$ cat src/rtl/wallace_16bit_seq_multiplier_if.sv
// wallace_16bit_seq_multiplier_if: start/operand/result bundle for the sequential multiplier
interface wallace_16bit_seq_multiplier_if;
  logic start;
  logic [15:0] multiplicand;
  logic [15:0] multiplier;
  logic busy;
  logic done;
  logic [31:0] result;
  modport master(output start, multiplicand, multiplier, input busy, done, result);
  modport slave(input start, multiplicand, multiplier, output busy, done, result);
endinterface

$ cat src/rtl/wallace_16bit_seq_multiplier.sv
// wallace_16bit_seq_multiplier: 16x16 unsigned multiply via one shared 8x8 Wallace array over four cycles
module wallace_8bit_multiplier (
  input  logic [7:0]  a,
  input  logic [7:0]  b,
  output logic [15:0] p
);
  logic [15:0] pp [8];
  logic [15:0] s0, c0, s1, c1, s2, c2, s3, c3, s4, c4, s5, c5;
  function automatic logic [31:0] csa(input logic [15:0] x, input logic [15:0] y, input logic [15:0] z);
    csa = {x ^ y ^ z, ((x & y) | (x & z) | (y & z)) << 1};
  endfunction
  for (genvar g = 0; g < 8; g++) begin : g_pp
    assign pp[g] = b[g] ? ({8'b0, a} << g) : 16'b0;
  end
  // 8 -> 6 -> 4 -> 3 -> 2 rows, then one carry-propagate add; the product fits 16 bits so carries past bit 15 are zero
  assign {s0, c0} = csa(pp[0], pp[1], pp[2]);
  assign {s1, c1} = csa(pp[3], pp[4], pp[5]);
  assign {s2, c2} = csa(s0, c0, s1);
  assign {s3, c3} = csa(c1, pp[6], pp[7]);
  assign {s4, c4} = csa(s2, c2, s3);
  assign {s5, c5} = csa(s4, c4, c3);
  assign p = s5 + c5;
endmodule

module wallace_16bit_seq_multiplier #(
  parameter int DATA_WIDTH = 16
) (
  input logic clk,
  input logic rst_n,
  wallace_16bit_seq_multiplier_if.slave bus
);
  localparam int H = DATA_WIDTH / 2;
  localparam int W = 2 * DATA_WIDTH;
  typedef enum logic [1:0] {IDLE, MUL, DONE} state_t;
  state_t state_q, state_d;
  logic [DATA_WIDTH-1:0] a_q, b_q;
  logic [W-1:0] acc_q, result_q, sum;
  logic [1:0] step_q;
  logic [H-1:0] a_sel, b_sel;
  logic [DATA_WIDTH-1:0] p;
  // step[1] picks the A half, step[0] the B half, so the mux depends only on registered state
  assign a_sel = step_q[1] ? a_q[DATA_WIDTH-1:H] : a_q[H-1:0];
  assign b_sel = step_q[0] ? b_q[DATA_WIDTH-1:H] : b_q[H-1:0];
  wallace_8bit_multiplier u_arr (.a(a_sel), .b(b_sel), .p(p));
  assign sum = acc_q + ({{DATA_WIDTH{1'b0}}, p} << (step_q == 2'd0 ? 5'd0 : step_q == 2'd3 ? 5'd16 : 5'd8));
  assign bus.busy = state_q != IDLE;
  assign bus.done = state_q == DONE;
  assign bus.result = result_q;
  // state register
  always_ff @(posedge clk or negedge rst_n)
    if (!rst_n) state_q <= IDLE;
    else state_q <= state_d;
  // next state: start only matters in IDLE, DONE always falls back to IDLE
  always_comb begin
    state_d = state_q;
    state_d = state_q == IDLE ? (bus.start ? MUL : IDLE) : state_q == MUL ? (step_q == 2'd3 ? DONE : MUL) : IDLE;
  end
  // operand capture, accumulation and result load on the last step
  always_ff @(posedge clk or negedge rst_n)
    if (!rst_n) begin
      a_q <= '0;
      b_q <= '0;
      acc_q <= '0;
      step_q <= '0;
      result_q <= '0;
    end else if (state_q == IDLE && bus.start) begin
      a_q <= bus.multiplicand;
      b_q <= bus.multiplier;
      acc_q <= '0;
      step_q <= '0;
    end else if (state_q == MUL) begin
      acc_q <= sum;
      step_q <= step_q + 2'd1;
      if (step_q == 2'd3) result_q <= sum;
    end
endmodule

$ cat src/flat_wrapper.sv
// flat-port wrapper written by rule: the top's interface ports become plain ports
module wallace_16bit_seq_multiplier_flat 
#(
  parameter int DATA_WIDTH = 16
)
  (clk, rst_n, bus_start, bus_multiplicand, bus_multiplier, bus_busy, bus_done, bus_result);
  wallace_16bit_seq_multiplier_if bus_i ();
  input logic clk;
  input logic rst_n;
  input wire logic [$bits(bus_i.start)-1:0] bus_start;
  input wire logic [$bits(bus_i.multiplicand)-1:0] bus_multiplicand;
  input wire logic [$bits(bus_i.multiplier)-1:0] bus_multiplier;
  output wire logic [$bits(bus_i.busy)-1:0] bus_busy;
  output wire logic [$bits(bus_i.done)-1:0] bus_done;
  output wire logic [$bits(bus_i.result)-1:0] bus_result;
  assign bus_i.start = bus_start;
  assign bus_i.multiplicand = bus_multiplicand;
  assign bus_i.multiplier = bus_multiplier;
  assign bus_busy = bus_i.busy;
  assign bus_done = bus_i.done;
  assign bus_result = bus_i.result;
  wallace_16bit_seq_multiplier #(.DATA_WIDTH(DATA_WIDTH)) u_core (.clk(clk), .rst_n(rst_n), .bus(bus_i));
endmodule
$ cat config.mk
export PLATFORM = ihp-sg13g2
export DESIGN_NAME = wallace_16bit_seq_multiplier_flat
export DESIGN_NICKNAME = d
export VERILOG_FILES = /design/src/rtl/wallace_16bit_seq_multiplier_if.sv /design/src/rtl/wallace_16bit_seq_multiplier.sv /design/src/flat_wrapper.sv
export SDC_FILE = /design/constraint.sdc
export NUM_CORES = 1
export LEC_CHECK = 0
export BUFFER_PORTS_ARGS = -buffer_cell sg13g2_buf_2
export CAP_MARGIN = 20
export CELL_PAD_IN_SITES_DETAIL_PLACEMENT = 2
export CELL_PAD_IN_SITES_GLOBAL_PLACEMENT = 2
export CORE_MARGIN = 20
export CORE_UTILIZATION = 32
export DETAILED_ROUTE_END_ITERATION = 7
export GPL_ROUTABILITY_DRIVEN = 1
export HOLD_SLACK_MARGIN = 0.03
export PLACE_DENSITY = 0.7
export SLEW_MARGIN = 20
export SYNTH_ARGS = -nofsm -noshare
export SYNTH_HDL_FRONTEND = slang
export SYNTH_SLANG_ARGS = --single-unit
$ cat constraint.sdc
create_clock -name clk -period 5.4 [get_ports clk]
set_input_delay 0.27 -clock clk [delete_from_list [all_inputs] [get_ports clk]]
set_output_delay 0.27 -clock clk [all_outputs]
set_load 0.02 [all_outputs]
==> results.md, run 1 <==
Route:
- The initial DRC count is 420.
- The first detailed-routing pass took 4 iterations.
- In the detailed route, the total length drawn on Metal3 is 19500 um.
- The wire length on Metal4 is 776 um.
- The detailed router put a total of 25600 um of wire on Metal2.
- Dividing the detail-routed via count by the number of cells gives 6.47.
- The post-detailed-routing wire length is 45900 um.
- Once detail routing completed, the nets flagged for antenna violations numbered 0.
- The average wire per standard cell is 30.1 um.
- The remaining design rule violation count is 0.
- The routed layout has 9889 vias.

Placement:
- The instance area at placement is 0.0182 sq mm.
- During placement, the flow inserted port buffers numbering 68.
- Once detailed placement completed, the half-perimeter wirelength came to 37200 um.
- The placer's final routability congestion estimate is 0.501.

Timing:
- The final setup violation count is 0.
- For the pin with the worst max-slew slack, the measured transition is 0.417 ns.
- The max-slew violation total from the final report came to 0.
- The number of hold violations in the final report is 0.
- Clock skew on the completed layout was measured at 0.00640 ns.
- The worst slew slack as a fraction of its limit is 83.4%.
- Dividing the final minimum period by the clock period gives 95.4%.
- The final period demand of the worst path is 5.15 ns.
- Timing would allow up to 194 MHz.
- The max-fanout violation count came to 1.

Logic synthesis:
- In this run, distinct cell masters in the synthesized netlist total 42.
- The cell area that synthesis handed to floorplanning was 0.0180 sq mm.
- Ranked by instance count, the synthesized netlist is headed by nand2_1, o21ai_1, dfrbpq_1.
- The main flop type after synthesis is dfrbpq_1.
- Of the post-synthesis cell area, the part taken by muxes is 6.47%.
- By instance count, the leading cell after synthesis is nand2_1.
- The share of synthesized cell area in and, or, nand and nor gates is 26.2%.
- The average cell area after synthesis is 13.3 sq um.
- The synthesized netlist net count is 1392.
- The share of the Yosys chip area taken by registers is 27.2%.
- The biggest area contributor in the post-synthesis netlist is dfrbpq_1.
- The synthesized design contains 100 register bits.
- The cell count after synthesis came out at 1357.
- Ranked by total cell area, the synthesized netlist is headed by dfrbpq_1, o21ai_1, nand2_1.
- Summing the areas of all xor and xnor instances in the mapped netlist gives 11.0% of the synthesized area.
- By area, the combinational part of the netlist is dominated by simple AND/OR/NAND/NOR gates.
- The synthesized-area fraction occupied by ao, oa, aoi and oai cells is 20.5%.
- The area share of the leading cell type in the synthesized netlist is 27.2%.
- The synthesis warning total is 1.

GRT:
- Entering global routing, the biggest net connects 17 pins.
- In the global route stage, overall resource usage came out at 7.55%.
- The via count of the first global-routing pass was 10236.
- The first global-routing pass estimated 69300 um of wire.
- The number of antenna violations at the first check in global routing was 0.
- After global routing the overflow that remains totals 0.

Clock network:
- After clock tree synthesis, the clock-pin slew on the worst setup and hold paths is 0.03 ns.
- The number of buffers on the longest clock path is 2.
- CTS placed an instance of buf_8 at the clock tree root.
- The clock net in this run drives a total of 100 sinks.
- At the later pin of the worst-skew pair, clock insertion delay measures 0.30 ns.
- The maximum level of the CTS H-tree is 4.
- The number of buffers added by the clock tree synthesis step is 17.
- The TritonCTS clock tree is done.

Final layout:
- Summing all flip-flop and latch instances after layout gives 0.00490 sq mm.
- Compared with the post-synthesis result, the final layout area differs by 8.99%.
- In the final layout, the multi-input gates occupy 0.0116 sq mm.
- The repair_antennas step left the layout with diodes totalling 0.
- The layout net count is 1553.
- The layout has 3983 filler cells.
- The share of cells above drive strength 1 is 10.7%.
- The final core utilization is 35.3%.
- The cell area after layout is 0.0196 sq mm.

Worst setup path:
- The critical path startpoint category is a flip-flop.
- The cell that appears most often on the critical path is xnor2_1.
- The maximum single-stage delay on the critical path is 0.25 ns.
- The worst setup path is captured at a flip-flop.
- The worst path arrival time is 5.33 ns.
- The class of the most critical setup path is flip-flop to flip-flop.
- The endpoint required time on the critical path is 5.58 ns.
- Among all stages on the critical path, the largest delay is contributed by dfrbpq_2.
- Of all nets on the critical path, the largest fanout is 8.

Floorplan:
- The overall die area is 0.0769 sq mm.
- The die is 277 um wide.
- The number of I/O pins is 69.
- The inserted tap cell count is 0.
- The area of the core region is 0.0556 sq mm.
- In this run the vertical extent of the chip is 277 um.
- The initial utilization of the core area, before any placement, comes to 32.4%.
- The floorplan has 62 rows.

Outcome:
- The checks that failed: fanout limit.
- The flow ran to the end, but the final reports show violations.

Hold path:
- The min-delay analysis places its worst path in the category input port to flip-flop.

Run:
- The max-capacitance violation count is 0.
[layer usage]
layer,part of all wire (%),GRT usage (%),vias up
Metal1,-,-,5114
Metal2,56,19.1,4645
Metal3,42,11.9,128
Metal4,1.7,0,2
Metal5,0.013,0,-
[area by class of cell]
cell class | instances | area share [%]
clock inverter | 12 | 0.333
sequential | 100 | 25.0
multi-input combinational | 1101 | 59.2
inverter | 45 | 1.26
timing repair buffer | 253 | 10.4
clock buffer | 17 | 3.82
[worst max-delay path: cells and delay by family (launching register included)]
kind	cells	cell delay [ns]
mux	1	0.21
simple gates	5	0.47
flops	1	0.25
xor+xnor	7	1.04
buf+inv	6	0.73
compound gates	16	2.32
[final timing paths]
path | depth (start not counted) | endpoint | slack [ns] | from
max in group asynchronous | 6 | u_core.b_q[0] | 4.03 | rst_n
setup reg to reg | 35 | u_core.bus.result[25] | 0.25 | u_core.step_q[1]
hold / removal | 2 | u_core.a_q[7] | 0.16 | bus_multiplicand[7]
hold reg to reg | 2 | u_core.bus.result[26] | 0.28 | u_core.bus.result[26]
min in group asynchronous | 1 | u_core.bus.result[11] | 0.18 | rst_n
setup / recovery | 35 | u_core.bus.result[25] | 0.25 | u_core.step_q[1]
[placed cells by master, fill, tap and decap left out, types with 9 or more instances in the layout]
cell	n
dfrbpq_1	98
mux2_1	54
nand4_1	17
and2_1	58
inv_1	56
xor2_1	41
nor2b_1	14
and3_1	10
a21o_1	36
nand3b_1	17
and4_1	10
nor3_1	24
nor2_1	68
or2_1	13
a221oi_1	27
a22oi_1	33
a21oi_1	91
o21ai_1	167
nand2b_1	18
a21oi_2	10
buf_1	151
mux2_2	10
buf_16	16
xnor2_1	95
nand2_2	9
nand2_1	190
buf_2	100
nand3_1	49
or3_1	14
[per-stage QoR]
| stage | hold WS (ns) | TNS, ns | std cells | worst slack (ns) |
|---|---|---|---|---|
| after floorplan | 0.267 | 0 | 1357 | 0.960 |
| after global placement | 0.271 | 0 | 1439 | 0.196 |
| after detailed placement | 0.275 | -0.226 | 1439 | -0.120 |
| after CTS | 0.120 | 0 | 1471 | 0.00385 |
| after global routing | 0.123 | -0.170 | 1528 | -0.0723 |
| final | 0.158 | 0 | 1528 | 0.246 |
[state kept, by name, indices dropped and copies added (netlist names)]
name and cells:
u_core.b_q 16, u_core.acc_q 32, u_core.bus.result 32, u_core.step_q 2, u_core.state_q 2, u_core.a_q 16
[logic make-up after synthesis]
family	after synthesis
AOI/OAI and AO/OA	366
xor gates and xnor gates	136
buffers and inverters	156
DFF	100
muxes	64
and+or+nand+nor	535
[repair_timing]
item                                    in CTS  in global routing
gates resized for setup                      2                 32
endpoints found under the hold margin        0                  0
endpoints found under the setup margin       4                 14
gates cloned                                 0                  0
pin swaps                                    2                 47
hold buffers                                 0                  0
setup buffers                                3                 57
Power of run 1 is not shown: default switching activity piles up to over one toggle a cycle in this logic, so the estimate is an artifact.
==> run 2, diff against run 1 <==
CORE_ASPECT_RATIO = 2   (was unset)
PLACE_DENSITY = 0.73   (was 0.7)
clock period = 4.68 ns   (was 5.4 ns; I/O delays follow)
==> run 2 against run 1 <==
Compared with the run above: the flow finishes with violations (fanout limit, setup timing); non-clock buffer count is 391 higher; register-to-register slack worse by 0.93 ns; via count is 29% higher; worst hold slack better by 0.031 ns; worst setup slack worse by 0.93 ns; critical path type unchanged; critical endpoint unchanged.
==> results.md, run 2 (synthesis gave the netlist of run 1 again) <==
Final layout:
- The filler cell count was 3956 (was 3983).
- The share of cells above drive strength 1 is 14.8% (was 10.7%).
- Commonest cells after routing, fill and taps aside: buf_1, nand2_1, o21ai_1, buf_2, dfrbpq_1 (was nand2_1, o21ai_1, buf_1, buf_2, dfrbpq_1).
- The layout net count is 1944 (was 1553).
- The area added between synthesis and finish is 29.4% (was 8.99%).
- The most common library cell in the layout ignoring fill and taps is buf_1 (was nand2_1).
- The final antenna diode count is 0 (unchanged).

Placement:
- The placer's final routability congestion estimate is 0.496 (was 0.501).
- The estimated wirelength of the detail-placed design is 46800 um (was 37200 um).
- The number of input and output port buffers inserted was 68 (unchanged).

Clock network:
- The maximum level of the CTS H-tree is 4 (unchanged).
- The number of buffers on the longest clock path was 2 (unchanged).
- The TritonCTS clock tree is done (unchanged).
- The clock network latency to the later pin of the worst-skew pair was 0.24 ns (was 0.30 ns).
- The clock-pin slew on the worst setup and hold paths was 0.03 ns (about the same).
- The quantity of hold-fixing buffers added after cts is 0 (unchanged).
- The clock sink count is 100 (unchanged).
- The number of buffers added by the clock tree synthesis step came to 17 (unchanged).
- The cell at the root of the clock tree was buf_16 (was buf_8).

Floorplan:
- The initial cell density of the core came to 32.3% (was 32.4%).
- The row count is 88 (was 62).
- The width of the die came to 208 um (was 277 um).
- The inserted tap cell count was 0 (unchanged).
- The number of I/O pins is 69 (unchanged).
- The die height was 376 um (was 277 um).
- The area of the core region came to 0.0557 sq mm (was 0.0556 sq mm).
- The overall die area is 0.0780 sq mm (was 0.0769 sq mm).

Timing:
- The highest attainable clock frequency is 186 MHz (was 194 MHz).
- The share of the cycle needed by the critical path after routing is 115% (was 95.4%).
- The smallest hold slack is 0.189 ns (was 0.158 ns).
- The final period demand of the worst path was 5.36 ns (was 5.15 ns).
- The worst slew slack as a fraction of its limit is 84.5% (was 83.4%).
- The number of hold violations in the final report was 0 (unchanged).
- Setup repair after global routing could not meet its margin everywhere.
- The transition time at the pin with the least slew margin is 0.387 ns (was 0.417 ns).
- The final setup violation count is 24 (was 0).
- The max-slew violation total from the final report was 0 (unchanged).
- The minimum setup slack in the final design was -0.682 ns (was 0.246 ns).
- The max-fanout violation count came to 1 (unchanged).
- The clock skew after layout was 0.0171 ns (was 0.00640 ns).

GRT:
- The aggregate global-route resource usage is 9.86% (was 7.55%).
- The via count of the first global-routing pass came to 11845 (was 10236).
- The global-route wire length before repair is 87800 um (was 69300 um).
- The pin count of the biggest net entering global routing came to 17 (unchanged).
- The number of antenna violations at the first check in global routing is 0 (unchanged).
- The total congestion overflow was 0 (unchanged).

Worst setup path:
- The critical path startpoint category is a flip-flop (unchanged).
- The endpoint required time on the critical path is 4.78 ns (was 5.58 ns).
- The most common cell type on the critical path is o21ai_1 (was xnor2_1).
- The reg-to-reg endpoint is u_core.bus.result[25] (unchanged).
- The worst setup slack for register-to-register paths is -0.68 ns (was 0.25 ns).
- The worst path arrival time is 5.46 ns (was 5.33 ns).
- The depth of the worst register-to-register path is 37 (was 35).
- The class of the most critical setup path is flip-flop to flip-flop (unchanged).
- The master of the slowest instance on the critical path is dfrbpq_2 (unchanged).
- The cell type group with the largest total delay on the critical path is compound AO/OA/AOI/OAI gates (unchanged).
- The maximum single-stage delay on the critical path is 0.23 ns (was 0.25 ns).
- The maximum fanout along the worst path is 7 (was 8).
- The launch instance of the worst register-to-register path is u_core.step_q[0] (was u_core.step_q[1]).
- The buffering stage count on the worst path with inverters included is 8 (was 6).
- The critical path endpoint category is a flip-flop (unchanged).

Route:
- The remaining design rule violation count is 0 (unchanged).
- The initial DRC count is 866 (was 420).
- The post-detailed-routing wire length is 64300 um (was 45900 um).
- The number of nets still failing antenna checks after routing was 0 (unchanged).
- The post-detailed-route via-to-cell ratio is 6.65 (was 6.47).
- The number of vias in the routed layout is 12760 (was 9889).
- The number of search-and-repair iterations in the first detailed-routing pass came to 5 (was 4).
- The average wire per standard cell came to 33.5 um (was 30.1 um).

Hold path:
- The class of the tightest hold or removal check was input port to flip-flop (unchanged).
- The hold-critical path depth is 2 (unchanged).
- The start point of the worst min-delay path is bus_multiplier[2] (was bus_multiplicand[7]).
- The worst hold endpoint was u_core.b_q[2] (was u_core.a_q[7]).

Outcome:
- Failing checks: fanout limit, setup timing (was fanout limit).
- Result of the run: complete, but fails checks (unchanged).

Run:
- The max-capacitance violation count is 0 (unchanged).
[run 2: worst max-delay path by stage]
stage	from	slack, ns	to	depth (start not counted)
6_report	u_core.step_q[0]	-0.68	u_core.bus.result[25]	37
2_1_floorplan	u_core.step_q[1]	0.24	u_core.bus.result[25]	35
5_1_grt	u_core.step_q[0]	-1.03	u_core.bus.result[25]	39
3_3_place_gp	u_core.step_q[1]	-0.17	u_core.bus.result[25]	33
4_1_cts	u_core.step_q[0]	-0.27	u_core.bus.result[25]	39
3_5_place_dp	u_core.step_q[1]	-0.39	u_core.acc_q[30]	31
[run 2: per-stage QoR]
| stage | utilization [%] | setup TNS (ns) | std cells | cell area, sq um | setup WS [ns] |
|---|---|---|---|---|---|
| global route | 41.9 | -16.88 | 1919 | 23300 | -1.03 |
| floorplan | - | 0 | 1357 | 18000 | 0.240 |
| global placement | 38.3 | -0.773 | 1799 | 21300 | -0.171 |
| detailed placement | 38.3 | -3.67 | 1799 | 21300 | -0.388 |
| finish | 41.9 | -8.78 | 1919 | 23300 | -0.682 |
| CTS | 40.7 | -1.72 | 1867 | 22700 | -0.272 |
[run 2: layout make-up]
class | count | area (sq um) | share of cell area, %
Multi-Input combinational cell | 1101 | 11800 | 50.6
Clock inverter | 12 | 65.3 | 0.280
Clock buffer | 17 | 771 | 3.31
Timing Repair Buffer | 644 | 5530 | 23.7
Inverter | 45 | 250 | 1.07
Sequential cell | 100 | 4900 | 21.0
[run 2: what timing repair did]
item,CTS,global route
pin swaps,67,92
resized for setup,43,62
endpoints found under the setup margin,22,25
setup buffers,41,60
[run 2: per-layer routing]
metal   wire length (um)  track usage (%)  up-vias
Metal4              6360            0.827        7
Metal2             38900             30.6     6245
Metal3             19000             10.2      589
Metal5                76                0        -
Metal1                 -                -     5919
Power of run 2 is left out for the same reason.
==> run 3, diff against run 2 <==
ABC_AREA = 1   (was unset)
ABC_CLOCK_PERIOD_IN_PS = 4680   (was unset)
PLACE_DENSITY = 0.76   (was 0.73)
==> run 3 against run 2 <==
Compared with the run above: the flow finishes with violations (fanout limit); flip-flop and latch count unchanged; register-to-register slack improved by 1.0 ns; critical path depth increased by 4; sequential share of layout area is 8.9 points higher; fmax is 24% higher; count of clock-buffer cells in the layout did not move; final cell count decreased by 31%; area after synthesis decreased by 19%; clock skew increased by 0.0017 ns; core utilization is 5.3 points lower; critical path type unchanged; largest cell class unchanged.
==> results.md, run 3 <==
Outcome:
- Result of the run: complete, but fails checks (unchanged).
- Failing checks: fanout limit (was fanout limit, setup timing).

Logic synthesis:
- The most common cell in the synthesized netlist is nand2_1 (unchanged).
- The cell taking the most area after synthesis is dfrbpq_1 (unchanged).
- The main flop type after synthesis is dfrbpq_1 (unchanged).
- The number of different library cells in the post-synthesis netlist was 33 (was 42).
- List of most frequent post-synthesis cells: nand2_1, inv_1, dfrbpq_1 (was nand2_1, o21ai_1, dfrbpq_1).
- The number of instances in the synthesized netlist is 1162 (was 1357).
- The count of state elements after synthesis is 100 (unchanged).
- The sequential share of the synthesized area was 33.7% (was 27.2%).
- The average cell area after synthesis came to 12.5 sq um (was 13.3 sq um).
- The synthesis warning total is 1 (unchanged).
- The area share of the leading cell type in the synthesized netlist is 33.7% (was 27.2%).
- The cell area after synthesis is 0.0146 sq mm (was 0.0180 sq mm).
- The synthesized netlist net count is 1197 (was 1392).
- Leading cell types by total area after synthesis: dfrbpq_1, nand2_1, xnor2_1 (was dfrbpq_1, o21ai_1, nand2_1).

Route:
- The number of nets still failing antenna checks after routing is 0 (unchanged).
- The remaining design rule violation count was 0 (unchanged).
- The post-detailed-routing wire length was 36600 um (was 64300 um).
- The initial DRC count was 437 (was 866).
- The number of vias in the routed layout is 7636 (was 12760).
- The number of search-and-repair iterations in the first detailed-routing pass is 5 (unchanged).
- The average wire per standard cell is 27.8 um (was 33.5 um).
- The post-detailed-route via-to-cell ratio is 5.79 (was 6.65).

Timing:
- The max-slew violation total from the final report was 0 (unchanged).
- The final setup violation count is 0 (was 24).
- The final period demand of the worst path is 4.33 ns (was 5.36 ns).
- The transition time at the pin with the least slew margin is 0.472 ns (was 0.387 ns).
- The worst slew slack as a fraction of its limit was 81.2% (was 84.5%).
- The share of the cycle needed by the critical path after routing was 92.5% (was 115%).
- The total negative slack was 0 ns (was -8.78 ns).
- Unrepaired setup endpoints after global routing: yes (unchanged).
- The highest attainable clock frequency is 231 MHz (was 186 MHz).
- The number of hold violations in the final report is 0 (unchanged).
- The clock skew after layout is 0.0188 ns (was 0.0171 ns).
- The max-fanout violation count came to 1 (unchanged).

GRT:
- The global-route wire length before repair is 55600 um (was 87800 um).
- The via count of the first global-routing pass was 7830 (was 11845).
- The number of antenna violations at the first check in global routing is 0 (unchanged).
- The total congestion overflow came to 0 (unchanged).
- The pin count of the biggest net entering global routing came to 17 (unchanged).
- The aggregate global-route resource usage is 7.58% (was 9.86%).

Worst setup path:
- The critical path endpoint category is a flip-flop (unchanged).
- The most common cell type on the critical path was nand2_2 (was o21ai_1).
- The endpoint required time on the critical path was 4.77 ns (was 4.78 ns).
- The master of the slowest instance on the critical path is dfrbpq_2 (unchanged).
- The maximum single-stage delay on the critical path was 0.25 ns (was 0.23 ns).
- The depth of the worst register-to-register path is 41 (was 37).
- The critical path startpoint category was a flip-flop (unchanged).
- The class of the most critical setup path is flip-flop to flip-flop (unchanged).
- The maximum fanout along the worst path came to 8 (was 7).
- The worst path arrival time was 4.42 ns (was 5.46 ns).

Clock network:
- The TritonCTS clock tree is done (unchanged).
- The number of buffers added by the clock tree synthesis step was 17 (unchanged).
- The clock-pin slew on the worst setup and hold paths is 0.03 ns (about the same).
- The cell at the root of the clock tree is buf_16 (unchanged).
- The number of buffers on the longest clock path came to 2 (unchanged).
- The maximum level of the CTS H-tree is 4 (unchanged).
- The clock network latency to the later pin of the worst-skew pair is 0.23 ns (was 0.24 ns).
- The clock sink count was 100 (unchanged).
- The quantity of hold-fixing buffers added after cts is 0 (unchanged).

Final layout:
- The area added between synthesis and finish was 12.7% (was 29.4%).
- The final antenna diode count is 0 (unchanged).
- The filler cell count is 3254 (was 3956).
- The most common library cell in the layout ignoring fill and taps was nand2_1 (was buf_1).
- Commonest cells after routing, fill and taps aside: nand2_1, inv_1, dfrbpq_1, nor2_1, buf_1 (was buf_1, nand2_1, o21ai_1, buf_2, dfrbpq_1).
- The share of cells above drive strength 1 was 16.5% (was 14.8%).
- The layout net count is 1343 (was 1944).
- The final core utilization is 36.5% (was 41.9%).

Floorplan:
- The row count came to 79 (was 88).
- The number of I/O pins is 69 (unchanged).
- The die height is 342 um (was 376 um).
- The overall die area is 0.0652 sq mm (was 0.0780 sq mm).
- The area of the core region came to 0.0449 sq mm (was 0.0557 sq mm).
- The inserted tap cell count is 0 (unchanged).
- The width of the die was 191 um (was 208 um).
- The initial cell density of the core is 32.4% (was 32.3%).

Hold path:
- The hold-critical path depth came to 3 (was 2).
- The class of the tightest hold or removal check is input port to flip-flop (unchanged).

Run:
- The max-capacitance violation count is 0 (unchanged).

Placement:
- The estimated wirelength of the detail-placed design is 30800 um (was 46800 um).
- The placer's final routability congestion estimate is 0.496 (about the same).
- The number of input and output port buffers inserted is 68 (unchanged).
-- run 3: final cells by class --
cell class	count	area (sq um)	share of cell area, %
clock buffers	17	771	4.70
clock inverters	12	65.3	0.398
inverters	119	679	4.14
multi-input cells	910	8630	52.6
flip-flops and latches	100	4900	29.9
repair buffers	160	1350	8.24
-- run 3: stage by stage --
stage	hold slack, ns	instance area, sq um	std cells	setup slack [ns]
6_report	0.183	16400	1318	0.353
5_1_grt	0.108	16400	1318	-0.0678
4_1_cts	0.151	16000	1284	0.00155
3_5_place_dp	0.283	15200	1253	-0.0492
3_3_place_gp	0.277	15200	1253	0.0825
2_1_floorplan	0.268	14600	1162	1.18
-- run 3: timing repair --
item	in CTS	in global routing
pin swaps	0	31
setup endpoints to repair	4	24
gates resized for setup	1	23
setup buffers	2	34
-- run 3: kinds of logic (layout without fill, tap and decap cells) --
logic type,after synthesis,after routing,share of synthesized area (%)
compound gates,128,128,8.44
buf+inv,152,308,7.57
xor+xnor,81,81,8.08
mux,37,37,4.61
flops,100,100,33.7
simple gates,664,664,37.6
-- run 3: routing by layer --
layer | GRT usage, % | vias up | routed length, um
Metal1 | - | 4025 | -
Metal2 | 22.9 | 3470 | 23100
Metal3 | 8.51 | 141 | 11400
Metal4 | 0.577 | 0 | 2080
Metal5 | 0 | - | 0
-- run 3: worst paths after layout --
check                                 startpoint                    end  slack, ns
setup / recovery                u_core.step_q[0]  u_core.bus.result[27]       0.35
hold / removal               bus_multiplicand[2]          u_core.a_q[2]       0.18
hold reg to reg            u_core.bus.result[21]  u_core.bus.result[21]       0.29
min in group asynchronous                  rst_n  u_core.bus.result[10]       0.26
setup reg to reg                u_core.step_q[0]  u_core.bus.result[27]       0.35
max in group asynchronous                  rst_n         u_core.b_q[13]       3.48
-- run 3: worst max-delay path, delay by kind of cell (launching register included) --
family	cells	cell delay (ns)
flops	1	0.25
xor+xnor	2	0.28
simple gates	27	2.34
compound gates	7	0.72
buf+inv	5	0.61
Power of run 3 is left out for the same reason.
